$ cat config.mk
export PLATFORM = asap7
export DESIGN_NAME = conv_acc_requant
export DESIGN_NICKNAME = d
export VERILOG_FILES = /design/src/rtl/conv_acc_pkg.sv /design/src/rtl/requant_sat.sv /design/src/rtl/conv_acc_requant.sv
export SDC_FILE = /design/constraint.sdc
export NUM_CORES = 1
export LEC_CHECK = 0
export BUFFER_PORTS_ARGS = -buffer_cell BUFx4_ASAP7_75t_R
export CORE_MARGIN = 2.5
export CORE_UTILIZATION = 55
export CORNER = TC
export CTS_CLUSTER_DIAMETER = 30
export DETAILED_ROUTE_END_ITERATION = 16
export PLACE_DENSITY_LB_ADDON = 0.05
export SKIP_CTS_REPAIR_TIMING = 1
export SLEW_MARGIN = 5
export SYNTH_ARGS = -nofsm -noshare
export SYNTH_HDL_FRONTEND = slang
export SYNTH_SLANG_ARGS = --single-unit
$ cat constraint.sdc
# times in ps, capacitances in fF
create_clock -name clk -period 670 [get_ports clk]
set_clock_uncertainty 5 [all_clocks]
set_input_delay 67 -clock clk [delete_from_list [all_inputs] [get_ports clk]]
set_output_delay 67 -clock clk [all_outputs]
set_load 0.5 [all_outputs]
$ cat src/rtl/conv_acc_pkg.sv
// Shared types and constants for the conv accumulator / requantizer.
// Optional feature macro: CONV_ACC_RELU_EN (see requant_sat).
package conv_acc_pkg;

    localparam int unsigned ACT_W  = 13;
    localparam int unsigned PSUM_W = 22;

    localparam int ACT_MAX = 4095;
    localparam int ACT_MIN = -4096;

    typedef enum logic [0:0] {
        StAcc,
        StHold
    } state_e;

    // Accumulator width: partial sum + tap growth + one bit for the bias term.
    function automatic int unsigned acc_width(input int unsigned num_taps);
        return PSUM_W + $clog2(num_taps) + 1;
    endfunction

endpackage

$ cat src/rtl/requant_sat.sv
// Combinational round-half-up right shift and saturation to the activation format.
// Optional feature macro: CONV_ACC_RELU_EN clamps negative results to zero.
module requant_sat
    import conv_acc_pkg::*;
#(
    parameter int unsigned ACC_W = 25,
    parameter int unsigned SHIFT = 7
) (
    input  logic signed [ACC_W-1:0] acc_i,
    output logic signed [ACT_W-1:0] data_o,
    output logic                    sat_o
);

    // One spare bit so adding the rounding constant can never wrap.
    localparam int unsigned RW = ACC_W + 1;

    localparam logic signed [RW-1:0] RoundC = RW'(2 ** (SHIFT - 1));
    localparam logic signed [RW-1:0] RMax   = RW'(ACT_MAX);
    localparam logic signed [RW-1:0] RMin   = RW'(ACT_MIN);

    logic signed [RW-1:0] rnd_sum;
    logic signed [RW-1:0] r;

    assign rnd_sum = RW'(acc_i) + RoundC;
    assign r       = rnd_sum >>> SHIFT;

    // Clamp to the activation range and flag any clamping.
    always_comb begin
        data_o = r[ACT_W-1:0];
        sat_o  = 1'b0;
`ifdef CONV_ACC_RELU_EN
        if (r < 0) begin
            data_o = '0;
        end else if (r > RMax) begin
            data_o = ACT_W'(ACT_MAX);
            sat_o  = 1'b1;
        end
`else
        if (r > RMax) begin
            data_o = ACT_W'(ACT_MAX);
            sat_o  = 1'b1;
        end else if (r < RMin) begin
            data_o = ACT_W'(ACT_MIN);
            sat_o  = 1'b1;
        end
`endif
    end

endmodule

$ cat src/rtl/conv_acc_requant.sv
// Accumulates NUM_TAPS MAC partial sums plus a bias, then requantizes to 13 bits.
// Drives the MAC weight-set select (tap_idx_o) so both stay in lock-step.
// Optional feature macro: CONV_ACC_RELU_EN (ReLU in requant_sat).
module conv_acc_requant
    import conv_acc_pkg::*;
#(
    parameter int unsigned NUM_TAPS = 4,
    parameter int unsigned SHIFT    = 7
) (
    input  logic                          clk,
    input  logic                          rst_n,
    input  logic                          in_valid_i,
    output logic                          in_ready_o,
    input  logic signed [PSUM_W-1:0]      in_sum_i,
    input  logic signed [PSUM_W-1:0]      bias_i,
    output logic [$clog2(NUM_TAPS)-1:0]   tap_idx_o,
    output logic                          out_valid_o,
    input  logic                          out_ready_i,
    output logic signed [ACT_W-1:0]       out_data_o,
    output logic                          out_sat_o,
    output logic                          busy_o
);

    localparam int unsigned ACC_W = acc_width(NUM_TAPS);
    localparam int unsigned TapW  = $clog2(NUM_TAPS);
    localparam logic [TapW-1:0] TapLast = TapW'(NUM_TAPS - 1);

    state_e                   state_q, state_d;
    logic [TapW-1:0]          tap_q, tap_d;
    logic signed [ACC_W-1:0]  acc_q, acc_d;
    logic signed [ACT_W-1:0]  data_q, data_d;
    logic                     sat_q, sat_d;

    logic signed [ACC_W-1:0]  acc_sum;
    logic signed [ACT_W-1:0]  rq_data;
    logic                     rq_sat;

    // First tap of a group starts from the bias instead of the old sum.
    assign acc_sum = ((tap_q == '0) ? ACC_W'(bias_i) : acc_q) + ACC_W'(in_sum_i);

    requant_sat #(
        .ACC_W (ACC_W),
        .SHIFT (SHIFT)
    ) u_requant_sat (
        .acc_i  (acc_sum),
        .data_o (rq_data),
        .sat_o  (rq_sat)
    );

    // Next-state: accept taps in StAcc, hold the result in StHold until taken.
    always_comb begin
        state_d = state_q;
        tap_d   = tap_q;
        acc_d   = acc_q;
        data_d  = data_q;
        sat_d   = sat_q;
        unique case (state_q)
            StAcc: begin
                if (in_valid_i) begin
                    acc_d = acc_sum;
                    if (tap_q == TapLast) begin
                        tap_d   = '0;
                        data_d  = rq_data;
                        sat_d   = rq_sat;
                        state_d = StHold;
                    end else begin
                        tap_d = tap_q + TapW'(1);
                    end
                end
            end
            StHold: begin
                if (out_ready_i) begin
                    state_d = StAcc;
                end
            end
            default: state_d = StAcc;
        endcase
    end

    // State, tap counter, accumulator and output register.
    always_ff @(posedge clk or negedge rst_n) begin
        if (!rst_n) begin
            state_q <= StAcc;
            tap_q   <= '0;
            acc_q   <= '0;
            data_q  <= '0;
            sat_q   <= 1'b0;
        end else begin
            state_q <= state_d;
            tap_q   <= tap_d;
            acc_q   <= acc_d;
            data_q  <= data_d;
            sat_q   <= sat_d;
        end
    end

    assign in_ready_o  = (state_q == StAcc);
    assign out_valid_o = (state_q == StHold);
    assign tap_idx_o   = tap_q;
    assign out_data_o  = data_q;
    assign out_sat_o   = sat_q;
    assign busy_o      = (tap_q != '0) || (state_q == StHold);

endmodule

# Yosys cells after proc, flatten, opt, wreduce, memory -nomap -nowiden
# Index checks and enable logic that the tools add are counted.
word_totals:
  ff_bits: 42
  in_bits: 48
  output_inout_bits: 19
  wordCells: 27
classes:
  addsub: 3
  n_lt_le_gt_ge: 2
  n_eq_ne: 1
  muxes: 10
  bitwise: 1
  n_reduce_logical: 5
op_table:
  columns: ["op", "n"]
  rows:
  - ["25-bit by 8-bit adder with 26-bit output, second input constant", 1]
  - ["13-bit 2-to-1 mux", 2]
  - ["25-bit by 22-bit adder with 25-bit output", 1]
  - ["25-bit 2-to-1 mux", 1]
  - ["19-bit by 13-bit > comparator with 1-bit output, second input constant", 1]
  - ["19-bit by 13-bit < comparator with 1-bit output, second input constant", 1]
  - ["1-bit 2-to-1 mux", 5]
  - ["3-bit AND reduction", 1]
  - ["2-bit by 1-bit adder with 2-bit output, second input constant", 1]
  - ["2-bit equality test, second input constant", 1]
  - ["2-bit zero test", 1]
  - ["2-bit 2-to-1 mux", 1]
  - ["1-bit case mux with 2 select lines", 1]
  - ["2-bit AND reduction", 1]
  - ["2-bit nonzero test", 1]
  - ["1-bit logical OR", 1]
  - ["1-bit inverter", 1]

# Depth between registers and ports, before layout
# Gate-level depths: netlist of run 1.
depth:
  depth_word: 7
  ltp_mapped: 17
  depth_no_buf: 15

# By module
# From an unflattened synthesis of run 1, not the netlist that was laid out.
hier_totals:
  cells_unflattened: 568
  area_unflattened_um2: 71.850
modules_own_cells:
  columns: ["module", "instances", "cells_per_inst", "area_each_um2", "seq_area_each_um2"]
  rows:
  - ["conv_acc_requant", 1, 483, 62.023, 15.921]
  - ["requant_sat", 1, 85, 9.827, 0.000]

# Least setup slack after synthesis of run 1
# No wires, ideal clock.
synth_path:
  path_kind: "register to register"
  start: "reg tap_q[0] (netlist: tap_idx_o[0])"
  end: "reg data_q[3] (netlist: out_data_o[3])"
  setup_time_ps: 20.6
  t_arrival_ps: 606.9
  required_time_ps: 644.4
  setup_slack_ps: 37.5
  path_stages_with_launch: 17
  n_path_buf: 1
  period_less_slack_ps: 632.5
  cell_sequence: "DFFASRHQNx1 -> AND2x2 -> AO21x1 -> INVx1 -> FAx1 -> OR3x1 -> OA211x2 -> OA21x2 -> AO221x1 -> XNOR2x2 -> AND5x2 -> AND5x2 -> AND5x1 -> AO31x2 -> AO22x2 -> BUFx6f -> AO221x2"
synth_via:
  elab_chain_len: 7
  elab_cells_between_ends: 10
  cone_classes: "2 x add/sub; 2 x order compare; 1 x eq/ne; 3 x mux; 2 x reduce/logical"
synth_lines:
  columns: ["element", "line", "source"]
  rows:
  - ["start: declaration", "conv_acc_requant.sv:29", "logic [TapW-1:0] tap_q, tap_d;"]
  - ["start signal: assignment", "conv_acc_requant.sv:90", "tap_q <= tap_d;"]
  - ["2-bit zero test", "conv_acc_requant.sv:39", "assign acc_sum = ((tap_q == '0) ? ACC_W'(bias_i) : acc_q) + ACC_W'(in_sum_i);"]
  - ["25-bit 2-to-1 mux", "conv_acc_requant.sv:39", null]
  - ["25-bit by 22-bit adder with 25-bit output", "conv_acc_requant.sv:39", null]
  - ["25-bit by 8-bit adder with 26-bit output", "requant_sat.sv:24", "assign rnd_sum = RW'(acc_i) + RoundC;"]
  - ["19-bit by 13-bit < comparator with 1-bit output", "requant_sat.sv:42", "end else if (r < RMin) begin"]
  - ["13-bit 2-to-1 mux", "requant_sat.sv:42", null]
  - ["13-bit 2-to-1 mux", "requant_sat.sv:39", "if (r > RMax) begin"]
  - ["end signal: assignment", "conv_acc_requant.sv:92", "data_q <= data_d;"]
  - ["end: declaration", "conv_acc_requant.sv:31", "logic signed [ACT_W-1:0] data_q, data_d;"]
# Several ways; a longest one is shown, not always the timed one.
# A chain may end at the register's enable or synchronous reset.

# Final worst setup path of run 1
layout_path:
  start: "reg tap_q[1] (netlist: tap_idx_o[1])"
  end: "reg data_q[3] (netlist: out_data_o[3])"
# Same word-level chain as after synthesis.

==> flow_metrics.tcl, run 1 <==
set metrics [dict create \
    synth_cell_types 39 \
    syn_area_sq_um 64.1 \
    reg2reg_setup_slack_ps 18 \
    end_kind "register" \
    synth_seq_cells 42 \
    start_kind "register" \
    crit_family "compound AO/OA/AOI/OAI gates" \
    ctsLongestPathBuffers 2 \
    max_cap_violations 0 \
    antenna_cells 0 \
    cp.required_ps 705 \
    ys.flop_type "DFFASRHQNx1" \
    grt_max_degree 43 \
    crit_path_start "tap_idx_o[1]$_DFFE_PN0P_" \
    fp.dieH_um 15.8 \
    routed_wirelength_um 1420 \
    timing.rr.start "tap_idx_o[1]$_DFFE_PN0P_" \
    grt_util_all_layers_pct 6.70 \
    hold_viol 0 \
    syn_to_final_growth_pct 16.2 \
    synth_cells 496 \
    status "completed" \
    path_buf_inv 1 \
    gp_congestion 0.600 \
    row_count 39 \
    slew_headroom_pct 37.6 \
    clkLatencyLatePin_ps 59 \
    core_area_sq_um 113 \
    rsz0062_at_grt "no" \
    crit_type "register to register" \
    cpMostUsedCell "AND5x2" \
    grt_pass1_vias 4602 \
    post_drt_wl_per_cell_um 2.10 \
    clkTransAtPathRegs_ps 25 \
    critPathMaxStageDelay_ps 84 \
    ant_nets 0 \
    grt_overflow 0 \
    drive_above_1_share_pct 39.3 \
    via_per_inst 7.52 \
    fillers 658 \
    setup_viol 0 \
    layout.nets 646 \
    crit_path_max_fanout 13 \
    cts-buffers-inserted 5 \
    ys_seq_area_share_pct 24.8 \
    grt_pass1_wl_um 2230 \
    min_period_over_period_pct 97.4 \
    die_x_um 15.8 \
    dr.pass1.iters 4 \
    fmaxAchievable_ghz 1.53 \
    die_area_sq_um 250 \
    first_iter_violations 88 \
    syn_avg_cell_area_sq_um 0.129 \
    final_common_cell "BUFx4" \
    ios 67 \
    hold_start "out_ready_i" \
    fin_tns_setup_ps 0 \
    crit_arrival_ps 688 \
    clock_sinks 42 \
    post-route-min-period_ps 652 \
    start_util_pct 56.7 \
    drc_errors 0 \
    vias 5084 \
    final-max-slew-violation-count 0 \
    layout_common_cells "BUFx4 (71), AO21x1 (58), DFFASRHQNx1 (42), TIEHIx1 (42), AND2x2 (36)" \
    async_reset_ff_share_pct 100 \
    htreeDepth 2 \
    hp-class "input port to register" \
    crit_chain "AND2x2 > AO21x1 > INVx1 > FAx1 > OR3x1 > OA211x2 > OA21x2 > AO221x1 > XNOR2x2 > AND5x2 > AND5x2 > AND5x1 > AO31x2 > AO22x2 > AO221x2" \
    synth_warnings 1 \
    cts_tree "built" \
    cp_slowest_cell "DFFASRHQNx1" \
    port_buffers 66 \
    dpl.hpwl_um 1160 \
    tightest_slew_ps 200 \
    cts_root_buf "BUFx4" \
]
-- registers in the layout (all words and copies together), names as in the netlist --
register / count
acc_q: 25
tap_idx_o: 2
out_sat_o: 1
out_data_o: 13
out_valid_o: 1
-- cells in the mapped netlist, types with 14 or more instances --
| library cell | count | share of area (%) |
|---|---|---|
| INVx1 | 30 | 2.0 |
| DFFASRHQNx1 | 42 | 25 |
| OA21x2 | 27 | 4.3 |
| XNOR2x2 | 22 | 5.5 |
| NOR2x1 | 23 | 3.1 |
| AO21x1 | 58 | 7.9 |
| XOR2x2 | 16 | 4.0 |
| AND4x1 | 14 | 2.2 |
| AND3x1 | 26 | 3.5 |
| AOI21x1 | 27 | 4.9 |
| OAI21x1 | 23 | 4.2 |
| AND2x2 | 36 | 4.9 |
| OR3x1 | 18 | 2.5 |
| NAND2x1 | 25 | 3.4 |
-- cell families (layout without fill, tap and decap cells) --
kind of cell / count (synthesis) / after routing / share of synthesized area (%)
buffers and inverters: 49 / 110 / 5.00
adder cells (fa/ha/maj): 14 / 14 / 2.98
XOR/XNOR: 38 / 38 / 9.50
flip-flops: 42 / 42 / 24.8
other: 1 / 42 / 0.0682
AO/OA/AOI/OAI: 174 / 174 / 30.7
AND/OR/NAND/NOR: 178 / 178 / 26.9
-- through the flow --
step           hold slack [ps]  util, %  area, sq um  setup slack, ps  cells
3_3_place_gp              65.7     65.0         73.6             29.2    668
2_1_floorplan             40.8        -         65.9             37.5    537
5_1_grt                   13.0     65.9         74.5           0.0850    676
4_1_cts                   15.1     65.9         74.5             17.5    676
3_5_place_dp              65.6     65.0         73.6             19.3    668
6_report                  16.3     65.9         74.5             17.6    676
-- per-layer routing --
metal / up-vias / share of wire (%) / wire length (um) / GRT usage, %
M1: 1961 / - / - / -
M2: 2788 / 35 / 502 / 14.3
M3: 291 / 49 / 698 / 13.9
M4: 44 / 11 / 157 / 2.29
M5: 0 / 4.3 / 61 / 1.93
M6: 0 / 0 / 0 / 0
M7: - / 0 / 0 / 0
-- final timing paths --
| check | cells past startpoint | to |
|---|---|---|
| min in group asynchronous | 1 | acc_q[21]$_DFFE_PN0P_ |
| hold reg to reg | 2 | out_data_o[12]$_DFFE_PN0P_ |
| setup / recovery | 15 | out_data_o[3]$_DFFE_PN0P_ |
| hold / removal | 2 | out_valid_o$_DFF_PN0_ |
| setup reg to reg | 15 | out_data_o[3]$_DFFE_PN0P_ |
| max in group asynchronous | 1 | acc_q[13]$_DFFE_PN0P_ |
-- worst register-to-register path, delay by kind of cell, from the launching register on --
family | cells | stage delay [ps]
XOR/XNOR | 1 | 45
buffers and inverters | 1 | 17
adder cells (fa/ha/maj) | 1 | 30
AND/OR/NAND/NOR | 5 | 216
flip-flops | 1 | 84
AO/OA/AOI/OAI | 7 | 238
-- area by class of cell --
class,count,area (sq um),share of cell area [%]
Inverter,30,1.31,1.76
Multi-Input combinational cell,404,45.0,60.3
Clock buffer,8,0.962,1.29
Tie cell,42,1.84,2.46
Sequential cell,42,15.9,21.4
Tap cell,78,2.27,3.05
Timing Repair Buffer,72,7.26,9.74
Power of run 1 is not shown: default switching activity piles up to over one toggle a cycle in this logic, so the estimate is an artifact.
==> run 2: changes to the inputs <==
Settings changed: RECOVER_POWER set to 25.
==> run 2 against run 1 <==
Maximum frequency did not move. Via count stayed put. Die area unchanged. Critical path depth unchanged. Flip-flop and latch count stayed put. First-iteration DRC count is the same.
==> flow_metrics.tcl, run 2 (synthesized netlist as in run 1, its figures left out) <==
set metrics [dict create \
    status "completed" \
    gp_congestion 0.600 \
    min_period_over_period_pct 97.4 \
    critPathMaxStageDelay_ps 84 \
    crit_arrival_ps 688 \
    crit_type "register to register" \
    fp.dieH_um 15.8 \
    end_kind "register" \
    routed_wirelength_um 1420 \
    setup_viol 0 \
    die_x_um 15.8 \
    hp-class "input port to register" \
    path_buf_inv 1 \
    fin_util_pct 65.8 \
    dpl.hpwl_um 1160 \
    row_count 39 \
    post_drt_wl_per_cell_um 2.10 \
    htreeDepth 2 \
    fin_tns_setup_ps 0 \
    drive_above_1_share_pct 39.3 \
    use_m4_pct 2.29 \
    worst_hold_slack_ps 16.3 \
    hold_start "out_ready_i" \
    final-max-slew-violation-count 0 \
    top_register "acc_q" \
    layout.nets 646 \
    clkTransAtPathRegs_ps 25 \
    cts_tree "built" \
    top_usage_layer "M2" \
    crit_family "compound AO/OA/AOI/OAI gates" \
    drc_errors 0 \
    fmaxAchievable_ghz 1.53 \
    grt_util_m3_pct 13.9 \
    grt_max_degree 43 \
    cpMostUsedCell "AND5x2" \
    max_cap_violations 0 \
    crit_path_start "tap_idx_o[1]$_DFFE_PN0P_" \
    timing.rr.start "tap_idx_o[1]$_DFFE_PN0P_" \
    m2_usage_pct 14.3 \
    cp.required_ps 705 \
    crit_chain "AND2x2 > AO21x1 > INVx1 > FAx1 > OR3x1 > OA211x2 > OA21x2 > AO221x1 > XNOR2x2 > AND5x2 > AND5x2 > AND5x1 > AO31x2 > AO22x2 > AO221x2" \
    syn_to_final_growth_pct 16.2 \
    clock_sinks 42 \
    grt_pass1_vias 4602 \
    ios 67 \
    start_kind "register" \
    grt_pass1_wl_um 2230 \
    first_iter_violations 88 \
    tightest_slew_ps 200 \
    grt_overflow 0 \
    dr.pass1.iters 4 \
    crit_path_max_fanout 13 \
    largest_reg_flops 25 \
    final_common_cell "BUFx4" \
    start_util_pct 56.7 \
    cts-buffers-inserted 5 \
    layout_common_cells "BUFx4 (70), AO21x1 (58), DFFASRHQNx1 (42), TIEHIx1 (42), AND2x2 (36)" \
    via_per_inst 7.52 \
    vias 5084 \
    cts_root_buf "BUFx4" \
    post-route-min-period_ps 652 \
    port_buffers 66 \
    ant_nets 0 \
    antenna_cells 0 \
    grt_util_all_layers_pct 6.70 \
    hold_viol 0 \
    rsz0062_at_grt "no" \
    die_area_sq_um 250 \
    cp_slowest_cell "DFFASRHQNx1" \
    ctsLongestPathBuffers 2 \
    slew_headroom_pct 37.6 \
    clkLatencyLatePin_ps 59 \
    core_area_sq_um 113 \
]
==> run 2: metal layers <==
metal | up-vias | wire length (um)
M1 | 1961 | -
M2 | 2788 | 502
M3 | 291 | 698
M4 | 44 | 157
M5 | 0 | 61
M6 | 0 | 0
M7 | - | 0
==> run 2: worst reg2reg max path: stages (launching register included) <==
cell,delay [ps]
DFFASRHQNx1,84
AND2x2,36
AO21x1,25
INVx1,17
FAx1,30
OR3x1,34
OA211x2,38
OA21x2,26
AO221x1,43
XNOR2x2,45
AND5x2,49
AND5x2,52
AND5x1,46
AO31x2,25
AO22x2,41
AO221x2,41
==> run 2: path summary, 6_finish.rpt <==
path	to	slack, ps	cells past startpoint
worst min register to register	out_data_o[12]$_DFFE_PN0P_	65	2
worst max register to register	out_data_o[3]$_DFFE_PN0P_	18	15
max in group asynchronous	acc_q[13]$_DFFE_PN0P_	585	1
min in group asynchronous	acc_q[21]$_DFFE_PN0P_	36	1
worst min-delay path	out_valid_o$_DFF_PN0_	16	2
worst max-delay path	out_data_o[3]$_DFFE_PN0P_	18	15
==> run 2: stage by stage <==
stage	cells	setup slack [ps]	instance area, sq um
after floorplan	537	37.5	65.9
after global placement	668	29.2	73.6
after detailed placement	668	19.3	73.6
after CTS	676	17.5	74.5
after global routing	676	0.0850	74.5
final	676	17.6	74.5
==> run 2: final cells by class <==
cell class / count / area (sq um)
tie: 42 / 1.84
multi-input combinational: 404 / 45.0
clock buffer: 8 / 0.962
inverter: 30 / 1.31
tap: 78 / 2.27
timing repair buffer: 72 / 7.23
fill: 658 / 38.7
sequential: 42 / 15.9
Power of run 2 is left out for the same reason.
==> run 3: changes to the inputs <==
Settings changed: CELL_PAD_IN_SITES_DETAIL_PLACEMENT set to 0, CELL_PAD_IN_SITES_GLOBAL_PLACEMENT set to 1, CORE_UTILIZATION 55 to 47.
==> run 3 against run 2 <==
Largest cell class unchanged. Highest routed layer is now M7. Utilization down 8.8 points. Sequential share of layout area fell by 0.15 points. First-iteration DRC count rose by 88%. Design area rose by 0.72%. Critical endpoint is now out_data_o[5]$_DFFE_PN0P_.
==> flow_metrics.tcl, run 3 (synthesized netlist as in run 1, its figures left out) <==
set metrics [dict create \
    clkLatencyLatePin_ps 60 \
    dpl.hpwl_um 1210 \
    hp-class "input port to register" \
    cpMostUsedCell "AND5x2" \
    crit_chain "BUFx6f > AND3x1 > OR3x2 > AND4x2 > AO21x1 > AO221x1 > AND5x2 > AND5x2 > AND5x2 > AND5x1 > AO31x2 > AO22x2 > AO221x2" \
    crit_family "simple AND/OR/NAND/NOR gates" \
    syn_to_final_growth_pct 17.0 \
    largest_reg_flops 25 \
    routed_wirelength_um 1470 \
    rr_worst_depth 13 \
    first_iter_violations 165 \
    final_common_cell "BUFx4" \
    fin_tns_setup_ps 0 \
    dr.pass1.iters 4 \
    fmaxAchievable_ghz 1.56 \
    hold_start "out_ready_i" \
    row_count 42 \
    start_kind "register" \
    post_drt_wl_per_cell_um 2.15 \
    wl_m2_um 553 \
    drive_above_1_share_pct 39.6 \
    rr_endpoint "out_data_o[5]$_DFFE_PN0P_" \
    cp.required_ps 707 \
    grt_util_all_layers_pct 6.40 \
    m3_length_um 709 \
    top_register "acc_q" \
    critPathMaxStageDelay_ps 82 \
    clkTransAtPathRegs_ps 27 \
    ant_nets 0 \
    ctsLongestPathBuffers 2 \
    grt_pass1_vias 4611 \
    cp_slowest_cell "DFFASRHQNx1" \
    worstHoldEndpoint "out_valid_o$_DFF_PN0_" \
    cts_tree "built" \
    core_area_sq_um 132 \
    crit_path_max_fanout 36 \
    antenna_cells 0 \
    vias 4991 \
    ios 67 \
    wl_m4_um 137 \
    min_delay_path_depth 2 \
    gp_congestion 0.595 \
    die_x_um 16.7 \
    drc_errors 0 \
    crit_arrival_ps 677 \
    hold_viol 0 \
    path_buf_inv 1 \
    final-max-slew-violation-count 0 \
    via_per_inst 7.29 \
    status "completed" \
    start_util_pct 48.7 \
    min_period_over_period_pct 95.6 \
    grt_overflow 0 \
    clock_sinks 42 \
    end_kind "register" \
    fillers 734 \
    grt_max_degree 43 \
    tightest_slew_ps 196 \
    grt_pass1_wl_um 2350 \
    fp.dieH_um 16.7 \
    layout_common_cells "BUFx4 (70), AO21x1 (58), DFFASRHQNx1 (42), TIEHIx1 (42), AND2x2 (36)" \
    cts_root_buf "BUFx4" \
    crit_type "register to register" \
    setup_viol 0 \
    reg2reg_setup_slack_ps 30 \
    die_area_sq_um 278 \
    slew_headroom_pct 38.6 \
    post-route-min-period_ps 640 \
    rsz0062_at_grt "no" \
    timing.rr.start "tap_idx_o[1]$_DFFE_PN0P_" \
    cts-buffers-inserted 5 \
    htreeDepth 2 \
    port_buffers 66 \
    max_cap_violations 0 \
    layout.nets 650 \
]
run 3: how the worst max path moves through the flow:
stage	start	end	cells past startpoint
after global routing	tap_idx_o[1]$_DFFE_PN0P_	out_data_o[4]$_DFFE_PN0P_	13
after global placement	tap_idx_o[0]$_DFFE_PN0P_	out_data_o[5]$_DFFE_PN0P_	13
after CTS	tap_idx_o[0]$_DFFE_PN0P_	out_data_o[5]$_DFFE_PN0P_	13
after detailed placement	tap_idx_o[0]$_DFFE_PN0P_	out_data_o[5]$_DFFE_PN0P_	13
after floorplan	tap_idx_o[0]$_DFFE_PN0P_	out_data_o[3]$_DFFE_PN0P_	16
final	tap_idx_o[1]$_DFFE_PN0P_	out_data_o[5]$_DFFE_PN0P_	13
run 3: area by class of cell:
class | count | area, sq um | area share (%)
tie | 42 | 1.84 | 2.45
inverter | 30 | 1.31 | 1.75
sequential | 42 | 15.9 | 21.2
timing repair buffer | 76 | 7.64 | 10.2
clock buffer | 7 | 0.919 | 1.22
tap | 84 | 2.45 | 3.26
multi-input combinational | 404 | 45.0 | 59.9
run 3: routing by layer:
metal	part of all wire, %	GRT usage (%)
M7	0.068	0
M6	0	0
M5	4.6	2.31
M4	9.3	2.38
M3	48	12.7
M2	38	13.8
run 3: stage by stage:
step / util, % / worst slack [ps] / instances / hold WS, ps / cell area, sq um
6_report: 57.0 / 29.7 / 685 / 14.4 / 75.0
3_3_place_gp: 56.3 / 44.8 / 678 / 65.5 / 74.2
4_1_cts: 57.0 / 34.6 / 685 / 13.1 / 75.1
5_1_grt: 57.0 / 14.9 / 685 / 11.2 / 75.0
2_1_floorplan: - / 37.5 / 537 / 40.8 / 65.9
3_5_place_dp: 56.3 / 37.4 / 678 / 66.3 / 74.2
Power of run 3 is left out for the same reason.
